$ cat src/rtl/fleet_placement_ctrl.sv
// ============================================================================
// Module   : fleet_placement_ctrl
// Purpose  : Fleet placement controller for a two-player board game. Walks
//            each player through direction, orientation and x/y entry for
//            every ship of the fleet, hands each candidate placement to an
//            external validator and emits a store pulse for accepted pieces.
// Options  : PLACE_CANCEL_EN - adds a 'cancel' strobe that returns the FSM
//            to DIR from ORI, DEF_X, DEF_Y or CHECK.
// Ports    : clk, reset (async, active-low)
//            start, mode, enter, select, coord_in  - user controls
//            chk_done, chk_conflict                - validator handshake in
//            x, y, tipo, direcao, orientacao, jogador - current piece
//            chk_req                               - validator request
//            wr_en, coord_err, conflict, ready     - status pulses / levels
//            state                                 - FSM state code
// Revision : 1.0 - initial release
// ============================================================================
`timescale 1ns/1ps
`default_nettype none

module fleet_placement_ctrl #(
    parameter int                              COORD_W    = 4,
    parameter int                              BOARD_N    = 8,
    parameter int                              NUM_TYPES  = 5,
    parameter int                              QTY_W      = 3,
    parameter logic [NUM_TYPES*QTY_W-1:0]      FLEET_QTY  = {3'd1, 3'd1, 3'd2, 3'd2, 3'd5},
    parameter int                              NUM_ORIENT = 5
) (
    input  logic               clk,
    input  logic               reset,
`ifdef PLACE_CANCEL_EN
    input  logic               cancel,
`endif
    input  logic               start,
    input  logic               mode,
    input  logic               enter,
    input  logic               select,
    input  logic [COORD_W-1:0] coord_in,
    input  logic               chk_done,
    input  logic               chk_conflict,
    output logic [COORD_W-1:0] x,
    output logic [COORD_W-1:0] y,
    output logic [2:0]         tipo,
    output logic               direcao,
    output logic [2:0]         orientacao,
    output logic               jogador,
    output logic               chk_req,
    output logic               wr_en,
    output logic               coord_err,
    output logic               conflict,
    output logic               ready,
    output logic [2:0]         state
);

    localparam int                 TYPE_W    = 3;
    localparam logic [COORD_W:0]   BOARD_LIM = (COORD_W+1)'(BOARD_N);
    localparam logic [2:0]         ORI_MAX   = 3'(NUM_ORIENT - 1);

    typedef enum logic [2:0] {
        IDLE  = 3'd0,
        DIR   = 3'd1,
        ORI   = 3'd2,
        DEF_X = 3'd3,
        DEF_Y = 3'd4,
        CHECK = 3'd5,
        STORE = 3'd6,
        DONE  = 3'd7
    } state_t;

    // Ship count configured for a given type.
    function automatic logic [QTY_W-1:0] qty_of(input logic [TYPE_W-1:0] sel);
        logic [QTY_W-1:0] r;
        r = '0;
        for (int t = 0; t < NUM_TYPES; t++) begin
            if (int'(sel) == t) r = FLEET_QTY[t*QTY_W +: QTY_W];
        end
        return r;
    endfunction

    // True when some type at index >= from has a non-zero quantity.
    function automatic logic has_type(input int from);
        logic r;
        r = 1'b0;
        for (int t = 0; t < NUM_TYPES; t++) begin
            if (t >= from && FLEET_QTY[t*QTY_W +: QTY_W] != '0) r = 1'b1;
        end
        return r;
    endfunction

    // Lowest type index >= from with a non-zero quantity (0 when none).
    function automatic logic [TYPE_W-1:0] next_type(input int from);
        logic [TYPE_W-1:0] r;
        r = '0;
        for (int t = NUM_TYPES - 1; t >= 0; t--) begin
            if (t >= from && FLEET_QTY[t*QTY_W +: QTY_W] != '0) r = TYPE_W'(t);
        end
        return r;
    endfunction

    state_t             cur_state, nxt_state;
    logic [COORD_W-1:0] x_nxt, y_nxt;
    logic [TYPE_W-1:0]  tipo_nxt;
    logic [QTY_W-1:0]   cnt, cnt_nxt, cnt_inc;
    logic               dir_nxt;
    logic [2:0]         ori_nxt;
    logic               jog_nxt;
    logic               mode_lat, mode_nxt;
    logic               coord_err_nxt, conflict_nxt;
    logic               coord_ok;
    logic               last_player;
    logic               more_types;
    logic [TYPE_W-1:0]  first_type, adv_type;

    assign coord_ok    = {1'b0, coord_in} < BOARD_LIM;
    assign last_player = mode_lat;
    assign cnt_inc     = cnt + QTY_W'(1);
    // Zero-quantity types are skipped both at session/player start and when
    // advancing, so no placement is ever requested for them.
    assign first_type  = next_type(0);
    assign adv_type    = next_type(int'(tipo) + 1);
    assign more_types  = has_type(int'(tipo) + 1);

    // Level outputs decoded directly from the state so that they follow the
    // asynchronous reset without an extra register stage.
    assign state   = cur_state;
    assign chk_req = (cur_state == CHECK);
    assign wr_en   = (cur_state == STORE);
    assign ready   = (cur_state == DONE);

    always_comb begin
        nxt_state     = cur_state;
        x_nxt         = x;
        y_nxt         = y;
        tipo_nxt      = tipo;
        cnt_nxt       = cnt;
        dir_nxt       = direcao;
        ori_nxt       = orientacao;
        jog_nxt       = jogador;
        mode_nxt      = mode_lat;
        coord_err_nxt = 1'b0;
        conflict_nxt  = 1'b0;

        case (cur_state)
            IDLE, DONE: begin
                if (start) begin
                    nxt_state = DIR;
                    tipo_nxt  = first_type;
                    cnt_nxt   = '0;
                    jog_nxt   = 1'b0;
                    mode_nxt  = mode;
                end
            end
            DIR: begin
                if (enter)       nxt_state = ORI;
                else if (select) dir_nxt   = ~direcao;
            end
            ORI: begin
                if (enter)       nxt_state = DEF_X;
                else if (select) ori_nxt   = (orientacao == ORI_MAX) ? 3'd0 : orientacao + 3'd1;
            end
            DEF_X: begin
                if (enter) begin
                    if (coord_ok) begin
                        x_nxt     = coord_in;
                        nxt_state = DEF_Y;
                    end else begin
                        coord_err_nxt = 1'b1;
                    end
                end
            end
            DEF_Y: begin
                if (enter) begin
                    if (coord_ok) begin
                        y_nxt     = coord_in;
                        nxt_state = CHECK;
                    end else begin
                        coord_err_nxt = 1'b1;
                    end
                end
            end
            CHECK: begin
                if (chk_done) begin
                    if (chk_conflict) begin
                        conflict_nxt = 1'b1;
                        nxt_state    = DEF_X;
                    end else begin
                        nxt_state = STORE;
                    end
                end
            end
            STORE: begin
                nxt_state = DIR;
                if (cnt_inc == qty_of(tipo)) begin
                    cnt_nxt = '0;
                    if (more_types) begin
                        tipo_nxt = adv_type;
                    end else if (jogador == last_player) begin
                        nxt_state = DONE;
                    end else begin
                        jog_nxt  = 1'b1;
                        tipo_nxt = first_type;
                    end
                end else begin
                    cnt_nxt = cnt_inc;
                end
            end
            default: nxt_state = IDLE;
        endcase

`ifdef PLACE_CANCEL_EN
        // Cancel wins over everything else: throw away any pending update
        // and return to direction entry with coordinates and progress intact.
        if (cancel && (cur_state == ORI || cur_state == DEF_X ||
                       cur_state == DEF_Y || cur_state == CHECK)) begin
            nxt_state     = DIR;
            x_nxt         = x;
            y_nxt         = y;
            tipo_nxt      = tipo;
            cnt_nxt       = cnt;
            dir_nxt       = direcao;
            ori_nxt       = orientacao;
            coord_err_nxt = 1'b0;
            conflict_nxt  = 1'b0;
        end
`endif
    end

    always_ff @(posedge clk or negedge reset) begin
        if (!reset) begin
            cur_state  <= IDLE;
            x          <= '0;
            y          <= '0;
            tipo       <= '0;
            cnt        <= '0;
            direcao    <= 1'b0;
            orientacao <= 3'd0;
            jogador    <= 1'b0;
            mode_lat   <= 1'b0;
            coord_err  <= 1'b0;
            conflict   <= 1'b0;
        end else begin
            cur_state  <= nxt_state;
            x          <= x_nxt;
            y          <= y_nxt;
            tipo       <= tipo_nxt;
            cnt        <= cnt_nxt;
            direcao    <= dir_nxt;
            orientacao <= ori_nxt;
            jogador    <= jog_nxt;
            mode_lat   <= mode_nxt;
            coord_err  <= coord_err_nxt;
            conflict   <= conflict_nxt;
        end
    end

endmodule

`default_nettype wire

$ cat config.mk
export PLATFORM = asap7
export DESIGN_NAME = fleet_placement_ctrl
export DESIGN_NICKNAME = d
export VERILOG_FILES = /design/src/rtl/fleet_placement_ctrl.sv
export SDC_FILE = /design/constraint.sdc
export NUM_CORES = 1
export LEC_CHECK = 0
export BUFFER_PORTS_ARGS = -buffer_cell BUFx2_ASAP7_75t_R
export CORE_ASPECT_RATIO = 1.4
export CORE_MARGIN = 1
export CORE_UTILIZATION = 57
export CORNER = TC
export CTS_BUF_LIST = BUFx4_ASAP7_75t_R
export DETAILED_ROUTE_END_ITERATION = 8
export GPL_TIMING_DRIVEN = 0
export PLACE_DENSITY = 0.83
export RECOVER_POWER = 100
export SYNTH_ARGS = -nofsm -noshare
export SYNTH_HDL_FRONTEND = slang
export SYNTH_SLANG_ARGS = --single-unit
$ cat constraint.sdc
# times in ps, capacitances in fF
create_clock -name clk -period 320 [get_ports clk]
set_input_delay 16 -clock clk [delete_from_list [all_inputs] [get_ports clk]]
set_output_delay 16 -clock clk [all_outputs]
set_load 5 [all_outputs]
# Yosys cells after proc, flatten, opt, wreduce, memory -nomap -nowiden
# Index checks and enable logic that the tools add are counted.
[word_totals]
register_bits = 25
latch_bits = 0
ramBits = 0
rom_bits = 0
input_bits = 12
n_memories = 0
[op_classes]
add_sub_neg = 3
mul = 0
n_div = 0
n_lt_le_gt_ge = 6
eq_ne = 26
n_shift = 0
n_mux = 48
bitwise = 2
reduce_logical = 14
[ops]
columns = ["cell", "n"]
rows = [
  ["3-bit 2-to-1 mux", 29],
  ["3-bit equality test, second input constant", 8],
  ["3-bit case mux with 7 select lines", 1],
  ["2-bit inequality test, second input constant", 10],
  ["1-bit 2-to-1 mux", 15],
  ["3-bit case mux with 2 select lines", 2],
  ["3-bit AND reduction", 4],
  ["3-bit by 2-bit equality test with 1-bit output, second input constant", 3],
  ["1-bit by 4-bit >= comparator with 1-bit output, first input constant", 2],
  ["2-bit by 4-bit >= comparator with 1-bit output, first input constant", 2],
  ["8-bit AND reduction", 1],
  ["3-bit by 1-bit adder with 3-bit output, second input constant", 2],
  ["3-bit zero test", 2],
  ["5-bit AND reduction", 1],
  ["3-bit by 1-bit adder with 4-bit output, second input constant", 1],
  ["3-bit by 4-bit >= comparator with 1-bit output, first input constant", 1],
  ["4-bit < comparator, second input constant", 1],
  ["2-bit AND reduction", 2],
  ["4-bit AND reduction", 1],
  ["2-bit OR reduction", 2],
  ["3-bit by 1-bit equality test with 1-bit output, second input constant", 1],
  ["3-bit equality test", 1],
  ["3-bit inequality test, second input constant", 1],
  ["2-bit by 1-bit inequality test with 1-bit output, second input constant", 1],
  ["other kinds (4)", 5],
]

# Depth between registers and ports, before layout
# Gate-level depths: netlist of run 1.
[logic_depth]
depth_word = 10
depth_mapped = 8

# Worst setup path after synthesis of run 1
# Ideal clock, no wire load.
[synth_path]
path_kind = "register -> register"
start = "register tipo[0]"
end = "register tipo[2]"
arrival_time_ps = 276.5
t_required_ps = 311.4
path_slack_ps = 34.8
path_stages_with_launch = 7
cell_sequence = "DFFASRHQNx1 > INVx1 > OA211x2 > OR3x2 > AO21x2 > AND4x1 > AO21x2"
[synth_between]
elab_chain_cells = 10
word_cells_on_any_way = 34
cone_classes = "1 x add/sub; 5 x order compare; 7 x eq/ne; 19 x mux; 2 x reduce/logical"
[synth_lines]
columns = ["item", "line_no", "rtl"]
rows = [
  ["from (decl)", "43", "output logic [2:0] tipo,"],
  ["from (signal assigned)", "245", "tipo <= tipo_nxt;"],
  ["3-bit by 1-bit adder with 4-bit output or 3-bit zero test (tied branches)", "120, 121, 75", ""],
  ["3-bit by 4-bit >= comparator with 1-bit output, or another cell as far along", "85, 95", ""],
  ["3-bit 2-to-1 mux, or another cell as far along (5 in a row)", "95", "if (t >= from && FLEET_QTY[t*QTY_W +: QTY_W] != '0) r = TYPE_W'(t);"],
  ["3-bit 2-to-1 mux or 3-bit equality test (tied branches)", "195, 193", ""],
  ["3-bit 2-to-1 mux or 2-bit by 1-bit inequality test with 1-bit output (tied branches)", "n/a", ""],
  ["3-bit case mux with 2 select lines or 4-bit AND reduction (tied branches)", "n/a", ""],
]
# Several ways; a longest one is shown, not always the timed one. The select of a mux whose other input is x is not followed.
# A chain may end at the register's enable or synchronous reset.

# Worst setup path in the final report of run 1
[layout_path]
start = "register tipo[2]"
end = "register tipo[2]"
# The elaborated chain is that of the path after synthesis.

==> Implementation_results.wiki, run 1 <==
{| class="wikitable"
! Metric !! Value
|-
| Headroom to the max-slew limit || roughly two thirds
|-
| Total placed cells including tap cells || 278
|-
| Post-synth ARST share || between 90% and 100%
|-
| Root buf cell || BUFx4_ASAP7_75t_R
|-
| Clock Power Share || around a tenth
|-
| Switching Share || between 40 and 50%
|-
| Class of the tightest hold or removal check || in -> async
|-
| Fraction of synthesized cell area taken by the top area cell type || between 40% and 50%
|-
| Maximum Capacitance Violations || 0
|-
| Setup repair bufs after CTS || 0
|-
| Static leakage || about 0.021 µW
|-
| Horizontal die dimension || ~7.3 µm
|-
| Iteration count of the initial detailed-routing pass || 2
|-
| Max-slew violation total from the final report || 0
|-
| WL/cell || 1.39 µm
|-
| Largest cells by area after synthesis || DFFASRHQNx1_ASAP7_75t_R, NAND2x1_ASAP7_75t_R, INVx1_ASAP7_75t_R, AOI21x1_ASAP7_75t_R, OA21x2_ASAP7_75t_R
|-
| Data required time at the worst endpoint || approximately 370 ps
|-
| Sequential group share of total power || between 30% and 40%
|-
| Largest net degree at the start of global routing || 26
|-
| Unrepaired setup endpoints after global routing || no
|-
| GRT Total Usage || between 7 and 8%
|-
| Placed inst area || roughly 27 µm²
|-
| Via-to-Cell Ratio || between 5 and 6
|-
| R2r setup slk || approximately 28 ps
|-
| Cell type with the highest aggregate area in the netlist || DFFASRHQNx1_ASAP7_75t_R
|-
| Number of I/O pins || 36
|-
| Max VDD drop || 6880 µV
|-
| Flip-flop cell with the highest count after synthesis || DFFASRHQNx1_ASAP7_75t_R
|-
| Worst path setup slack after routing || between 20 and 30 ps
|-
| Critical Path Start Type || flop
|-
| Core area || between 30 and 40 µm²
|-
| Clock buffers created by TritonCTS || 3
|-
| Overall via count from detail_route || 1695
|-
| Most congested layer reported by global routing || M3
|-
| Number of routed nets with antenna violations || 0
|-
| Insertion delay of the later-clocked pin in the worst-skew pair || approximately 54 ps
|-
| Number of instances in the synthesized netlist || roughly 170
|-
| Initial cell density of the core || 58.0%
|-
| TritonCTS clock tree || built
|-
| Number of buffers between clock root and the deepest sink || 2
|-
| Clock skew after layout || between 3 and 4 ps
|-
| M3 layer wire length in the routed design || 233 µm
|-
| Net total in the final layout || 260
|-
| Worst Setup End Kind || flop
|-
| CP arrival || 346 ps
|-
| Post-synth design cell area || 22.1 µm²
|-
| Highest achievable clock rate || about 3.4 GHz
|-
| DR iter-0 viols || 26
|-
| Kind of critical path || reg -> reg
|-
| M4 usage in global routing || about 2.7%
|-
| Worst setup slack after placement || approximately 29 ps
|-
| Number of cell rows || 27
|-
| Minimum clock period after layout || ~290 ps
|-
| Wire length reported by the detailed router || roughly 420 µm
|-
| Cell depth of the worst flop-to-flop path || 7
|-
| Power per standard cell area || 17400 mW/mm²
|-
| Total internal power || between 200 and 300 µW
|-
| Area of the die || about 68 µm²
|-
| CTS-repair resized insts || 0
|-
| Endpoints failing setup || 0
|-
| Transition time at the pin with the least slew margin || ~110 ps
|-
| Cell variety after synth || 32
|-
| Vias in the first global route || 1705
|-
| Wire length the detailed router placed on M2 || around 130 µm
|-
| Outcome || completed
|-
| M3 Use GR || 18.1%
|-
| Fraction of the cycle the final worst path needs || between 90% and 100%
|-
| Part of the total power dissipated in combinational logic || around 59%
|-
| Final cell utilization of the core || roughly three quarters
|-
| Sequential share of the synthesized area || roughly 43%
|-
| Number of levels the H-tree was split into || 1
|-
| Post-route standard cell area excluding fillers || a little under 30 µm²
|-
| Final hold violations || 0
|-
| Commonest cells in the netlist || DFFASRHQNx1_ASAP7_75t_R, INVx1_ASAP7_75t_R, NAND2x1_ASAP7_75t_R, AND3x1_ASAP7_75t_R
|-
| Area growth, synth to finish || 30.4%
|-
| Routed length on M4 || 40 µm
|-
| Share of final-layout standard cells stronger than drive strength 1 || between 30% and 40%
|-
| Mapped Avg Cell Area || around 0.13 µm²
|-
| Total of fill cells in the finished design || between 150 and 200
|-
| Port buffer count || 35
|-
| M2 demand-to-capacity share in global routing || between 10% and 20%
|-
| Number of standard cells in the layout, taps in and fillers out || between 300 and 400
|-
| DRC viols || 0
|-
| First-pass GRT wire length || 699 µm
|-
| Antenna diodes || 0
|-
| TritonCTS Sinks || 25
|-
| Leftover overflow at the end of global routing || 0
|-
| Synth Warn # || 1
|-
| Setup_tns || 0 ps
|-
| Hpwl dp || approximately 330 µm
|-
| Biggest fanout along the worst timing path || 8
|-
| Number of register bits inferred by synthesis || 25
|-
| Psw || roughly 230 µW
|-
| Placer congestion estimate || ~0.53
|-
| Height of the chip || ~9.4 µm
|-
| Worst-path clk slew || 29 ps
|}
[flip-flops by register name, indices dropped and copies added, names as in the netlist]
signal / cells
coord_err: 1
state: 3
orientacao: 3
conflict: 1
jogador: 1
tipo: 3
last_player: 1
direcao: 1
cnt: 3
x: 4
y: 4
[timing repair]
item | in CTS | in global routing
setup endpoints to repair | 0 | 0
hold endpoints to repair | 36 | 0
hold buffers | 19 | 0
[worst max-delay path, cell delays in order, from the launching register on]
cell and delay, ps:
DFFASRHQNx1_ASAP7_75t_R 59, BUFx2_ASAP7_75t_R 34, XOR2x1_ASAP7_75t_R 29, AO32x1_ASAP7_75t_R 35
OR3x2_ASAP7_75t_R 41, AO21x1_ASAP7_75t_R 40, AND4x1_ASAP7_75t_R 27, AO21x2_ASAP7_75t_R 25
[path summary, 6_finish.rpt]
path | from | endpoint
worst min-delay path | reset | y[3]
min in group clk | chk_conflict | state[2]
worst max register to register | tipo[2] | tipo[2]
worst min register to register | jogador | jogador
worst max-delay path | tipo[2] | tipo[2]
max in group asynchronous | reset | tipo[0]
[stage by stage]
step	hold slack (ps)	power [µW]
floorplan	-5.16	401
global placement	36.0	451
detailed placement	37.1	459
CTS	4.91	512
global route	4.40	518
finish	2.28	502
[layout by cell type, fill, tap and decap left out]
master / netlist / final
AO21x2_ASAP7_75t_R: 2 / 1
OAI22x1_ASAP7_75t_R: 1 / 1
INVx3_ASAP7_75t_R: 2 / 2
BUFx4_ASAP7_75t_R: 0 / 3
OA22x2_ASAP7_75t_R: 2 / 2
INVx6_ASAP7_75t_R: 0 / 1
XOR2x1_ASAP7_75t_R: 1 / 1
XNOR2x2_ASAP7_75t_R: 3 / 3
AND4x1_ASAP7_75t_R: 4 / 4
XOR2x2_ASAP7_75t_R: 1 / 1
DFFASRHQNx1_ASAP7_75t_R: 25 / 25
OA211x2_ASAP7_75t_R: 2 / 2
OR3x1_ASAP7_75t_R: 8 / 8
OA21x2_ASAP7_75t_R: 9 / 9
AO21x1_ASAP7_75t_R: 8 / 9
NOR2x1_ASAP7_75t_R: 7 / 8
TIEHIx1_ASAP7_75t_R: 1 / 25
OAI21x1_ASAP7_75t_R: 4 / 4
OR4x1_ASAP7_75t_R: 3 / 3
INVx1_ASAP7_75t_R: 25 / 27
AND2x4_ASAP7_75t_R: 2 / 2
BUFx2_ASAP7_75t_R: 3 / 60
OR3x2_ASAP7_75t_R: 1 / 1
AND3x1_ASAP7_75t_R: 10 / 10
OR2x2_ASAP7_75t_R: 2 / 2
NAND2x1_ASAP7_75t_R: 13 / 13
AND5x1_ASAP7_75t_R: 1 / 1
AND2x2_ASAP7_75t_R: 8 / 8
AO32x1_ASAP7_75t_R: 1 / 1
AOI21x1_ASAP7_75t_R: 9 / 9
BUFx6f_ASAP7_75t_R: 3 / 1
[layout make-up]
cell class                 count  area (µm²)  share of cell area [%]
multi-input combinational    103        10.4                    36.2
sequential                    25        9.48                    32.8
timing repair buffer          54        3.94                    13.6
tap                           54        1.57                    5.46
inverter                      29        1.33                    4.60
tie                           25        1.09                    3.79
buffer                         7       0.583                    2.02
clock buffer                   3       0.306                    1.06
clock inverter                 1       0.117                   0.404
[cells by family after synthesis]
logic type	after synthesis	synth area share (%)
xor+xnor	5	3.69
compound gates	38	18.6
simple gates	60	25.2
flops	25	42.8
buf+inv	36	9.49
other cells	1	0.198
[per-layer routing]
layer | part of all wire [%] | vias to the layer above
M7 | 0 | -
M6 | 0 | 0
M5 | 3.8 | 0
M4 | 9.6 | 20
M3 | 56 | 94
M2 | 31 | 906
M1 | - | 675
[power by group through the flow]
| stage | registers (µW) | clock network (µW) | logic, µW |
|---|---|---|---|
| final | 156 | 50.0 | 296 |
| after global placement | 159 | 0 | 293 |
| after CTS | 158 | 50.2 | 304 |
| after floorplan | 156 | 0 | 245 |
| after detailed placement | 161 | 0 | 299 |
| after global routing | 158 | 52.9 | 307 |
Note: power is estimated with default switching activity, not from simulation.
==> inputs of run 2 (changes only) <==
--- a/config.mk
+++ b/config.mk
@@ -12,7 +12,6 @@
 export CORNER = TC
 export CTS_BUF_LIST = BUFx4_ASAP7_75t_R
 export DETAILED_ROUTE_END_ITERATION = 8
-export GPL_TIMING_DRIVEN = 0
 export PLACE_DENSITY = 0.83
 export RECOVER_POWER = 100
 export SYNTH_ARGS = -nofsm -noshare
==> run 2 against run 1 <==
Cell count is 0.66% lower. Maximum frequency is 4.8% lower. Global-route usage hardly changed. Critical path depth is 1 higher. Register-to-register slack worse by 15 ps. Sequential share of layout area is 0.22 points higher. Die area stayed put. Flip-flop and latch count stayed put. Critical path type unchanged.
==> Implementation_results.wiki, run 2 (same netlist as run 1, synthesis figures left out) <==
{| class="wikitable"
! Metric !! Value
|-
| Outcome || completed (unchanged)
|-
| Clock skew after layout || 2.35 ps (was 3.18 ps)
|-
| Share of final-layout standard cells stronger than drive strength 1 || 40.0% (was 39.7%)
|-
| Startpoint of the most critical setup path || state[2] (was tipo[2])
|-
| Worst Setup End Kind || flop (unchanged)
|-
| Final hold violations || 0 (unchanged)
|-
| Iteration count of the initial detailed-routing pass || 3 (was 2)
|-
| DR iter-0 viols || 39 (was 26)
|-
| Setup repair bufs after CTS || 0 (unchanged)
|-
| Unrepaired setup endpoints after global routing || no (unchanged)
|-
| Crit path buffers/inverters || 2 (was 1)
|-
| Wire length reported by the detailed router || 421 µm (was 418 µm)
|-
| Multi-input gate area || 10.5 µm² (was 10.4 µm²)
|-
| Overall via count from detail_route || 1660 (was 1695)
|-
| TritonCTS clock tree || built (unchanged)
|-
| Last element of the critical path || tipo[2] (unchanged)
|-
| WL/cell || 1.41 µm (was 1.39 µm)
|-
| R2r setup slk || 14 ps (was 28 ps)
|-
| Total of fill cells in the finished design || 221 (was 196)
|-
| Placer congestion estimate || 0.530 (was 0.528)
|-
| Number of levels the H-tree was split into || 1 (unchanged)
|-
| Horizontal die dimension || 7.27 µm (unchanged)
|-
| Number of routed nets with antenna violations || 0 (unchanged)
|-
| Vias in the first global route || 1719 (was 1705)
|-
| CTS-repair resized insts || 0 (unchanged)
|-
| Area of the die || 68.1 µm² (unchanged)
|-
| Cell depth of the worst flop-to-flop path || 8 (was 7)
|-
| Endpoints failing setup || 0 (unchanged)
|-
| Headroom to the max-slew limit || 65.9% (was 65.8%)
|-
| Maximum Capacitance Violations || 0 (unchanged)
|-
| Number of cell rows || 27 (unchanged)
|-
| Critical Path, Cell by Cell || BUFx2 > NOR2x2 > NAND2x1 > INVx3 > AND2x2 > AO21x2 > AND4x1 > AO21x2 (was BUFx2 > XOR2x1 > AO32x1 > OR3x2 > AO21x1 > AND4x1 > AO21x2)
|-
| Number of cells on the critical path || 8 (was 7)
|-
| Number of I/O pins || 36 (unchanged)
|-
| Most common library cell in the layout ignoring fill and taps || BUFx2_ASAP7_75t_R (unchanged)
|-
| Fraction of the cycle the final worst path needs || 95.7% (was 91.1%)
|-
| Worst-path clk slew || 27 ps (was 29 ps)
|-
| Slowest Stage Delay on Critical Path || 88 ps (was 59 ps)
|-
| Max VDD drop || 6980 µV (was 6880 µV)
|-
| Net total in the final layout || 258 (was 260)
|-
| Height of the chip || 9.37 µm (unchanged)
|-
| Class of the tightest hold or removal check || in -> async (unchanged)
|-
| Minimum clock period after layout || 306 ps (was 292 ps)
|-
| Highest achievable clock rate || 3.26 GHz (was 3.43 GHz)
|-
| Antenna diodes || 0 (unchanged)
|-
| Biggest fanout along the worst timing path || 8 (unchanged)
|-
| Terminus of the critical flop-to-flop path || tipo[2] (unchanged)
|-
| Crit-path most repeated cell || AO21x2_ASAP7_75t_R
|-
| Port buffer count || 35 (unchanged)
|-
| Static leakage || 0.0209 µW (was 0.0213 µW)
|-
| Area growth, synth to finish || 29.5% (was 30.4%)
|-
| Startpoint of the worst-slack reg-to-reg timing path || state[2] (was tipo[2])
|-
| Wire length the detailed router placed on M2 || 135 µm (was 128 µm)
|-
| TritonCTS Sinks || 25 (unchanged)
|-
| Hpwl dp || 335 µm (was 333 µm)
|-
| M3 layer wire length in the routed design || 232 µm (was 233 µm)
|-
| WHS || 2.91 ps (was 2.28 ps)
|-
| Register area || 9.48 µm² (unchanged)
|-
| Final cell utilization of the core || 75.1% (was 75.6%)
|-
| Number of buffers inserted for hold repair after clock tree synthesis || 18 (was 19)
|-
| Data required time at the worst endpoint || 360 ps (was 374 ps)
|-
| Number of buffers between clock root and the deepest sink || 2 (unchanged)
|-
| Final Total Pwr || 496 µW (was 502 µW)
|-
| Core area || 38.2 µm² (unchanged)
|-
| DRC viols || 0 (unchanged)
|-
| First-pass GRT wire length || 708 µm (was 699 µm)
|-
| Setup_tns || 0 ps (unchanged)
|-
| Critical Path Start Type || flop (unchanged)
|-
| Regs by FF count || x: 4 flops, y: 4 flops (unchanged)
|-
| Leftover overflow at the end of global routing || 0 (unchanged)
|-
| Slowest cell on crit path || DFFASRHQNx1_ASAP7_75t_R (unchanged)
|-
| Most frequent cells in the layout || BUFx2_ASAP7_75t_R, INVx1_ASAP7_75t_R, DFFASRHQNx1_ASAP7_75t_R, TIEHIx1_ASAP7_75t_R, NAND2x1_ASAP7_75t_R (unchanged)
|-
| Clock buffers created by TritonCTS || 3 (unchanged)
|-
| CP arrival || 346 ps (about the same)
|-
| Max-slew violation total from the final report || 0 (unchanged)
|-
| Insertion delay of the later-clocked pin in the worst-skew pair || 53 ps (was 54 ps)
|-
| Kind of critical path || reg -> reg (unchanged)
|-
| Cell family with most CP delay || simple AND/OR/NAND/NOR gates (was compound AO/OA/AOI/OAI gates)
|-
| Power per standard cell area || 17300 mW/mm² (was 17400 mW/mm²)
|-
| GRT Total Usage || 7.90% (was 7.89%)
|-
| Via-to-Cell Ratio || 5.55 (was 5.63)
|-
| Transition time at the pin with the least slew margin || 109 ps (was 110 ps)
|-
| Largest net degree at the start of global routing || 26 (unchanged)
|-
| Root buf cell || BUFx4_ASAP7_75t_R (unchanged)
|-
| Routed length on M4 || 35 µm (was 40 µm)
|-
| Initial cell density of the core || 58.0% (unchanged)
|}
==> run 2: final cells by class <==
type | instances | area share, %
Clock buffer | 3 | 1.07
Clock inverter | 1 | 0.203
Inverter | 29 | 4.63
Multi-Input combinational cell | 103 | 36.7
Sequential cell | 25 | 33.1
Tap cell | 54 | 5.49
Tie cell | 25 | 3.81
Timing Repair Buffer | 59 | 15.1
==> run 2: power breakdown <==
group / internal (µW) / switching, µW / total, µW
combinational: 125 / 161 / 286
clock: 17.9 / 27.9 / 45.8
sequential: 124 / 40.1 / 164
total: 267 / 229 / 496
==> run 2: worst reg2reg max path, stage by stage (launching register included) <==
cell	delay, ps
DFFASRHQNx1_ASAP7_75t_R	88
BUFx2_ASAP7_75t_R	43
NOR2x2_ASAP7_75t_R	18
NAND2x1_ASAP7_75t_R	24
INVx3_ASAP7_75t_R	18
AND2x2_ASAP7_75t_R	22
AO21x2_ASAP7_75t_R	30
AND4x1_ASAP7_75t_R	33
AO21x2_ASAP7_75t_R	17
==> run 2: per-stage QoR <==
stage | area, µm² | setup slack (ps) | instances
2_1_floorplan | 23.2 | 34.8 | 189
3_3_place_gp | 26.9 | 28.7 | 275
3_5_place_dp | 26.9 | 20.1 | 275
4_1_cts | 28.6 | 17.1 | 297
5_1_grt | 28.7 | 3.99 | 299
6_report | 28.7 | 13.7 | 299
==> run 2: routing by layer <==
| metal | track usage, % | vias to the layer above | share of wire [%] |
|---|---|---|---|
| M1 | - | 671 | - |
| M2 | 14.8 | 874 | 32 |
| M3 | 17.9 | 94 | 55 |
| M4 | 2.22 | 21 | 8.3 |
| M5 | 3.05 | 0 | 4.0 |
| M6 | 0 | 0 | 0 |
| M7 | 0 | - | 0 |
==> run 2: how the worst min path moves through the flow <==
stage	startpoint	end	slack, ps
6_report	reset	y[3]	3
5_1_grt	reset	y[3]	7
4_1_cts	coord_in[1]	x[1]	0.3
3_5_place_dp	reset	x[1]	36
3_3_place_gp	reset	y[1]	36
2_1_floorplan	reset	cnt[0]	-5
==> inputs of run 3 (changes only) <==
--- a/config.mk
+++ b/config.mk
@@ -6,13 +6,15 @@
 export NUM_CORES = 1
 export LEC_CHECK = 0
 export BUFFER_PORTS_ARGS = -buffer_cell BUFx2_ASAP7_75t_R
+export CELL_PAD_IN_SITES_DETAIL_PLACEMENT = 2
+export CELL_PAD_IN_SITES_GLOBAL_PLACEMENT = 2
 export CORE_ASPECT_RATIO = 1.4
 export CORE_MARGIN = 1
-export CORE_UTILIZATION = 57
+export CORE_UTILIZATION = 37
 export CORNER = TC
 export CTS_BUF_LIST = BUFx4_ASAP7_75t_R
 export DETAILED_ROUTE_END_ITERATION = 8
-export PLACE_DENSITY = 0.83
+export PLACE_DENSITY = 0.84
 export RECOVER_POWER = 100
 export SYNTH_ARGS = -nofsm -noshare
 export SYNTH_HDL_FRONTEND = slang
==> run 3 against run 2 <==
Flip-flop and latch count stayed put. Cell count grew 3.0%. Wire length up 31%. Sequential power barely moved. Setup slack better by 4.1 ps. Sequential share of layout area decreased by 0.18 points. Maximum frequency increased by 1.4%. Clock skew up 0.58 ps. Final area increased by 0.56%. Utilization shrank 25 points.
==> Implementation_results.wiki, run 3 (same netlist as run 1, synthesis figures left out) <==
{| class="wikitable"
! Metric !! Value
|-
| Biggest fanout along the worst timing path || 12 (was 8)
|-
| Start point of the worst hold path || coord_in[3]
|-
| First-pass GRT wire length || 896 µm (was 708 µm)
|-
| Number of I/O pins || 36 (unchanged)
|-
| GRT Total Usage || 7.63% (was 7.90%)
|-
| Most frequent cells in the layout || BUFx2_ASAP7_75t_R, INVx1_ASAP7_75t_R, DFFASRHQNx1_ASAP7_75t_R, TIEHIx1_ASAP7_75t_R, NAND2x1_ASAP7_75t_R (unchanged)
|-
| Height of the chip || 11.2 µm (was 9.37 µm)
|-
| Switching Share || 46.9% (was 46.1%)
|-
| Antenna diodes || 0 (unchanged)
|-
| Headroom to the max-slew limit || 64.9% (was 65.9%)
|-
| Startpoint of the worst-slack reg-to-reg timing path || state[2] (unchanged)
|-
| Initial cell density of the core || 38.3% (was 58.0%)
|-
| Kind of critical path || reg -> reg (unchanged)
|-
| Area growth, synth to finish || 30.2% (was 29.5%)
|-
| Worst setup slack after placement || 24.0 ps (was 20.1 ps)
|-
| Regs by FF count || x: 4 flops, y: 4 flops (unchanged)
|-
| Psw || 237 µW (was 229 µW)
|-
| CP arrival || 357 ps (was 346 ps)
|-
| Area of the die || 95.2 µm² (was 68.1 µm²)
|-
| Placer congestion estimate || 0.514 (was 0.530)
|-
| Part of the total power dissipated in combinational logic || 58.6% (was 57.6%)
|-
| Data required time at the worst endpoint || 375 ps (was 360 ps)
|-
| Highest achievable clock rate || 3.31 GHz (was 3.26 GHz)
|-
| Total placed cells including tap cells || 287 (was 275)
|-
| Share of final-layout standard cells stronger than drive strength 1 || 39.3% (was 40.0%)
|-
| Worst Setup End Kind || flop (unchanged)
|-
| Crit path buffers/inverters || 2 (unchanged)
|-
| Hpwl dp || 423 µm (was 335 µm)
|-
| Terminus of the critical flop-to-flop path || state[0] (was tipo[2])
|-
| Critical Path, Cell by Cell || BUFx3 > INVx2 > AND2x2 > OA211x2 > OR4x1 > OR3x1 > AND2x4 (was BUFx2 > NOR2x2 > NAND2x1 > INVx3 > AND2x2 > AO21x2 > AND4x1 > AO21x2)
|-
| Horizontal die dimension || 8.54 µm (was 7.27 µm)
|-
| TritonCTS clock tree || built (unchanged)
|-
| Outcome || completed (unchanged)
|-
| Number of cell rows || 33 (was 27)
|-
| Power per standard cell area || 17600 mW/mm² (was 17300 mW/mm²)
|-
| Max VDD drop || 2900 µV (was 6980 µV)
|-
| Leftover overflow at the end of global routing || 0 (unchanged)
|-
| Endpoints failing setup || 0 (unchanged)
|-
| WL/cell || 1.79 µm (was 1.41 µm)
|-
| Critical Path Start Type || flop (unchanged)
|-
| Number of routed nets with antenna violations || 0 (unchanged)
|-
| Maximum Capacitance Violations || 0 (unchanged)
|-
| Slowest Stage Delay on Critical Path || 63 ps (was 88 ps)
|-
| DRC viols || 0 (unchanged)
|-
| Net total in the final layout || 255 (was 258)
|-
| Worst hold path stage count || 3
|-
| Number of standard cells in the layout, taps in and fillers out || 308 (was 299)
|-
| Setup_tns || 0 ps (unchanged)
|-
| Largest net degree at the start of global routing || 26 (unchanged)
|-
| Clock skew after layout || 2.93 ps (was 2.35 ps)
|-
| Class of the tightest hold or removal check || in -> reg (was in -> async)
|-
| CTS-repair resized insts || 0 (unchanged)
|-
| Worst path setup slack after routing || 17.8 ps (was 13.7 ps)
|-
| Cell family with most CP delay || simple AND/OR/NAND/NOR gates (unchanged)
|-
| Wire length reported by the detailed router || 550 µm (was 421 µm)
|-
| Port buffer count || 35 (unchanged)
|-
| Number of levels the H-tree was split into || 1 (unchanged)
|-
| Max-slew violation total from the final report || 0 (unchanged)
|-
| Via-to-Cell Ratio || 5.48 (was 5.55)
|-
| Sequential group share of total power || 32.2% (was 33.2%)
|-
| Cell depth of the worst flop-to-flop path || 7 (was 8)
|-
| Fraction of the cycle the final worst path needs || 94.4% (was 95.7%)
|-
| Iteration count of the initial detailed-routing pass || 2 (was 3)
|-
| Static leakage || 0.0207 µW (was 0.0209 µW)
|-
| Hold path endpoint || coord_err
|-
| Total internal power || 269 µW (was 267 µW)
|-
| Vias in the first global route || 1810 (was 1719)
|-
| Minimum clock period after layout || 302 ps (was 306 ps)
|-
| R2r setup slk || 18 ps (was 14 ps)
|-
| TritonCTS Sinks || 25 (unchanged)
|-
| Overall via count from detail_route || 1687 (was 1660)
|-
| Number of buffers between clock root and the deepest sink || 2 (unchanged)
|-
| Transition time at the pin with the least slew margin || 112 ps (was 109 ps)
|-
| Core area || 57.7 µm² (was 38.2 µm²)
|-
| Worst-path clk slew || 27 ps (about the same)
|-
| Clock buffers created by TritonCTS || 3 (unchanged)
|-
| Final Total Pwr || 507 µW (was 496 µW)
|-
| Insertion delay of the later-clocked pin in the worst-skew pair || 54 ps (was 53 ps)
|-
| Root buf cell || BUFx4_ASAP7_75t_R (unchanged)
|-
| Slowest cell on crit path || OR4x1_ASAP7_75t_R (was DFFASRHQNx1_ASAP7_75t_R)
|-
| Unrepaired setup endpoints after global routing || no (unchanged)
|-
| Clock Power Share || 9.2% (about the same)
|-
| Final hold violations || 0 (unchanged)
|-
| DR iter-0 viols || 16 (was 39)
|-
| Most common library cell in the layout ignoring fill and taps || BUFx2_ASAP7_75t_R (unchanged)
|}
run 3: cell types whose count changed in the layout (fill, tap and decap cells not counted):
| cell | change |
|---|---|
| BUFx2_ASAP7_75t_R | -6 |
| BUFx3_ASAP7_75t_R | +3 |
| INVx2_ASAP7_75t_R | +1 |
| INVx3_ASAP7_75t_R | -1 |
run 3: stage by stage:
step	util (%)	hold slack, ps	cell area (µm²)
finish	49.9	1.77	28.8
global route	49.9	0.748	28.8
CTS	50.0	0.808	28.9
detailed placement	47.2	37.5	27.3
global placement	47.2	37.6	27.3
floorplan	-	-5.16	23.2
run 3: layer usage:
layer | up-vias | wire, µm | track usage (%)
M1 | 665 | - | -
M2 | 944 | 177 | 13.5
M3 | 57 | 325 | 18.6
M4 | 21 | 28 | 2.00
M5 | 0 | 19 | 2.20
M6 | 0 | 0 | 0
M7 | - | 0 | 0
run 3: power by group through the flow:
stage	clock network [µW]	logic, µW	registers (µW)
2_1_floorplan	0	245	156
3_3_place_gp	0	284	164
4_1_cts	47.4	298	164
3_5_place_dp	0	292	167
6_report	46.4	297	163
5_1_grt	49.4	310	166
run 3: final cells by class:
cell class / count / area [µm²]
clock inverters: 1 / 0.0583
flip-flops and latches: 25 / 9.48
tie cells: 25 / 1.09
multi-input cells: 103 / 10.5
inverters: 29 / 1.31
fillers: 421 / 28.9
repair buffers: 56 / 4.14
well taps: 66 / 1.92
clock buffers: 3 / 0.306
run 3: how the worst max path moves through the flow:
stage               startpoint       end  slack (ps)  cells past startpoint
CTS                   state[1]  state[0]          22                      6
global route          state[1]   tipo[2]          10                      7
detailed placement    state[2]  state[0]          24                      7
floorplan              tipo[0]   tipo[2]          35                      6
finish                state[2]  state[0]          18                      7
global placement       tipo[2]   tipo[2]          34                      6
run 3: what timing repair did:
item,in CTS,in global routing
hold endpoints to repair,36,0
hold buffers,17,0
setup buffers,0,0
run 3: tightest hold or removal path, cell delays in order:
cell and delay (ps):
BUFx2_ASAP7_75t_R 20, AND3x1_ASAP7_75t_R 18, BUFx2_ASAP7_75t_R 18
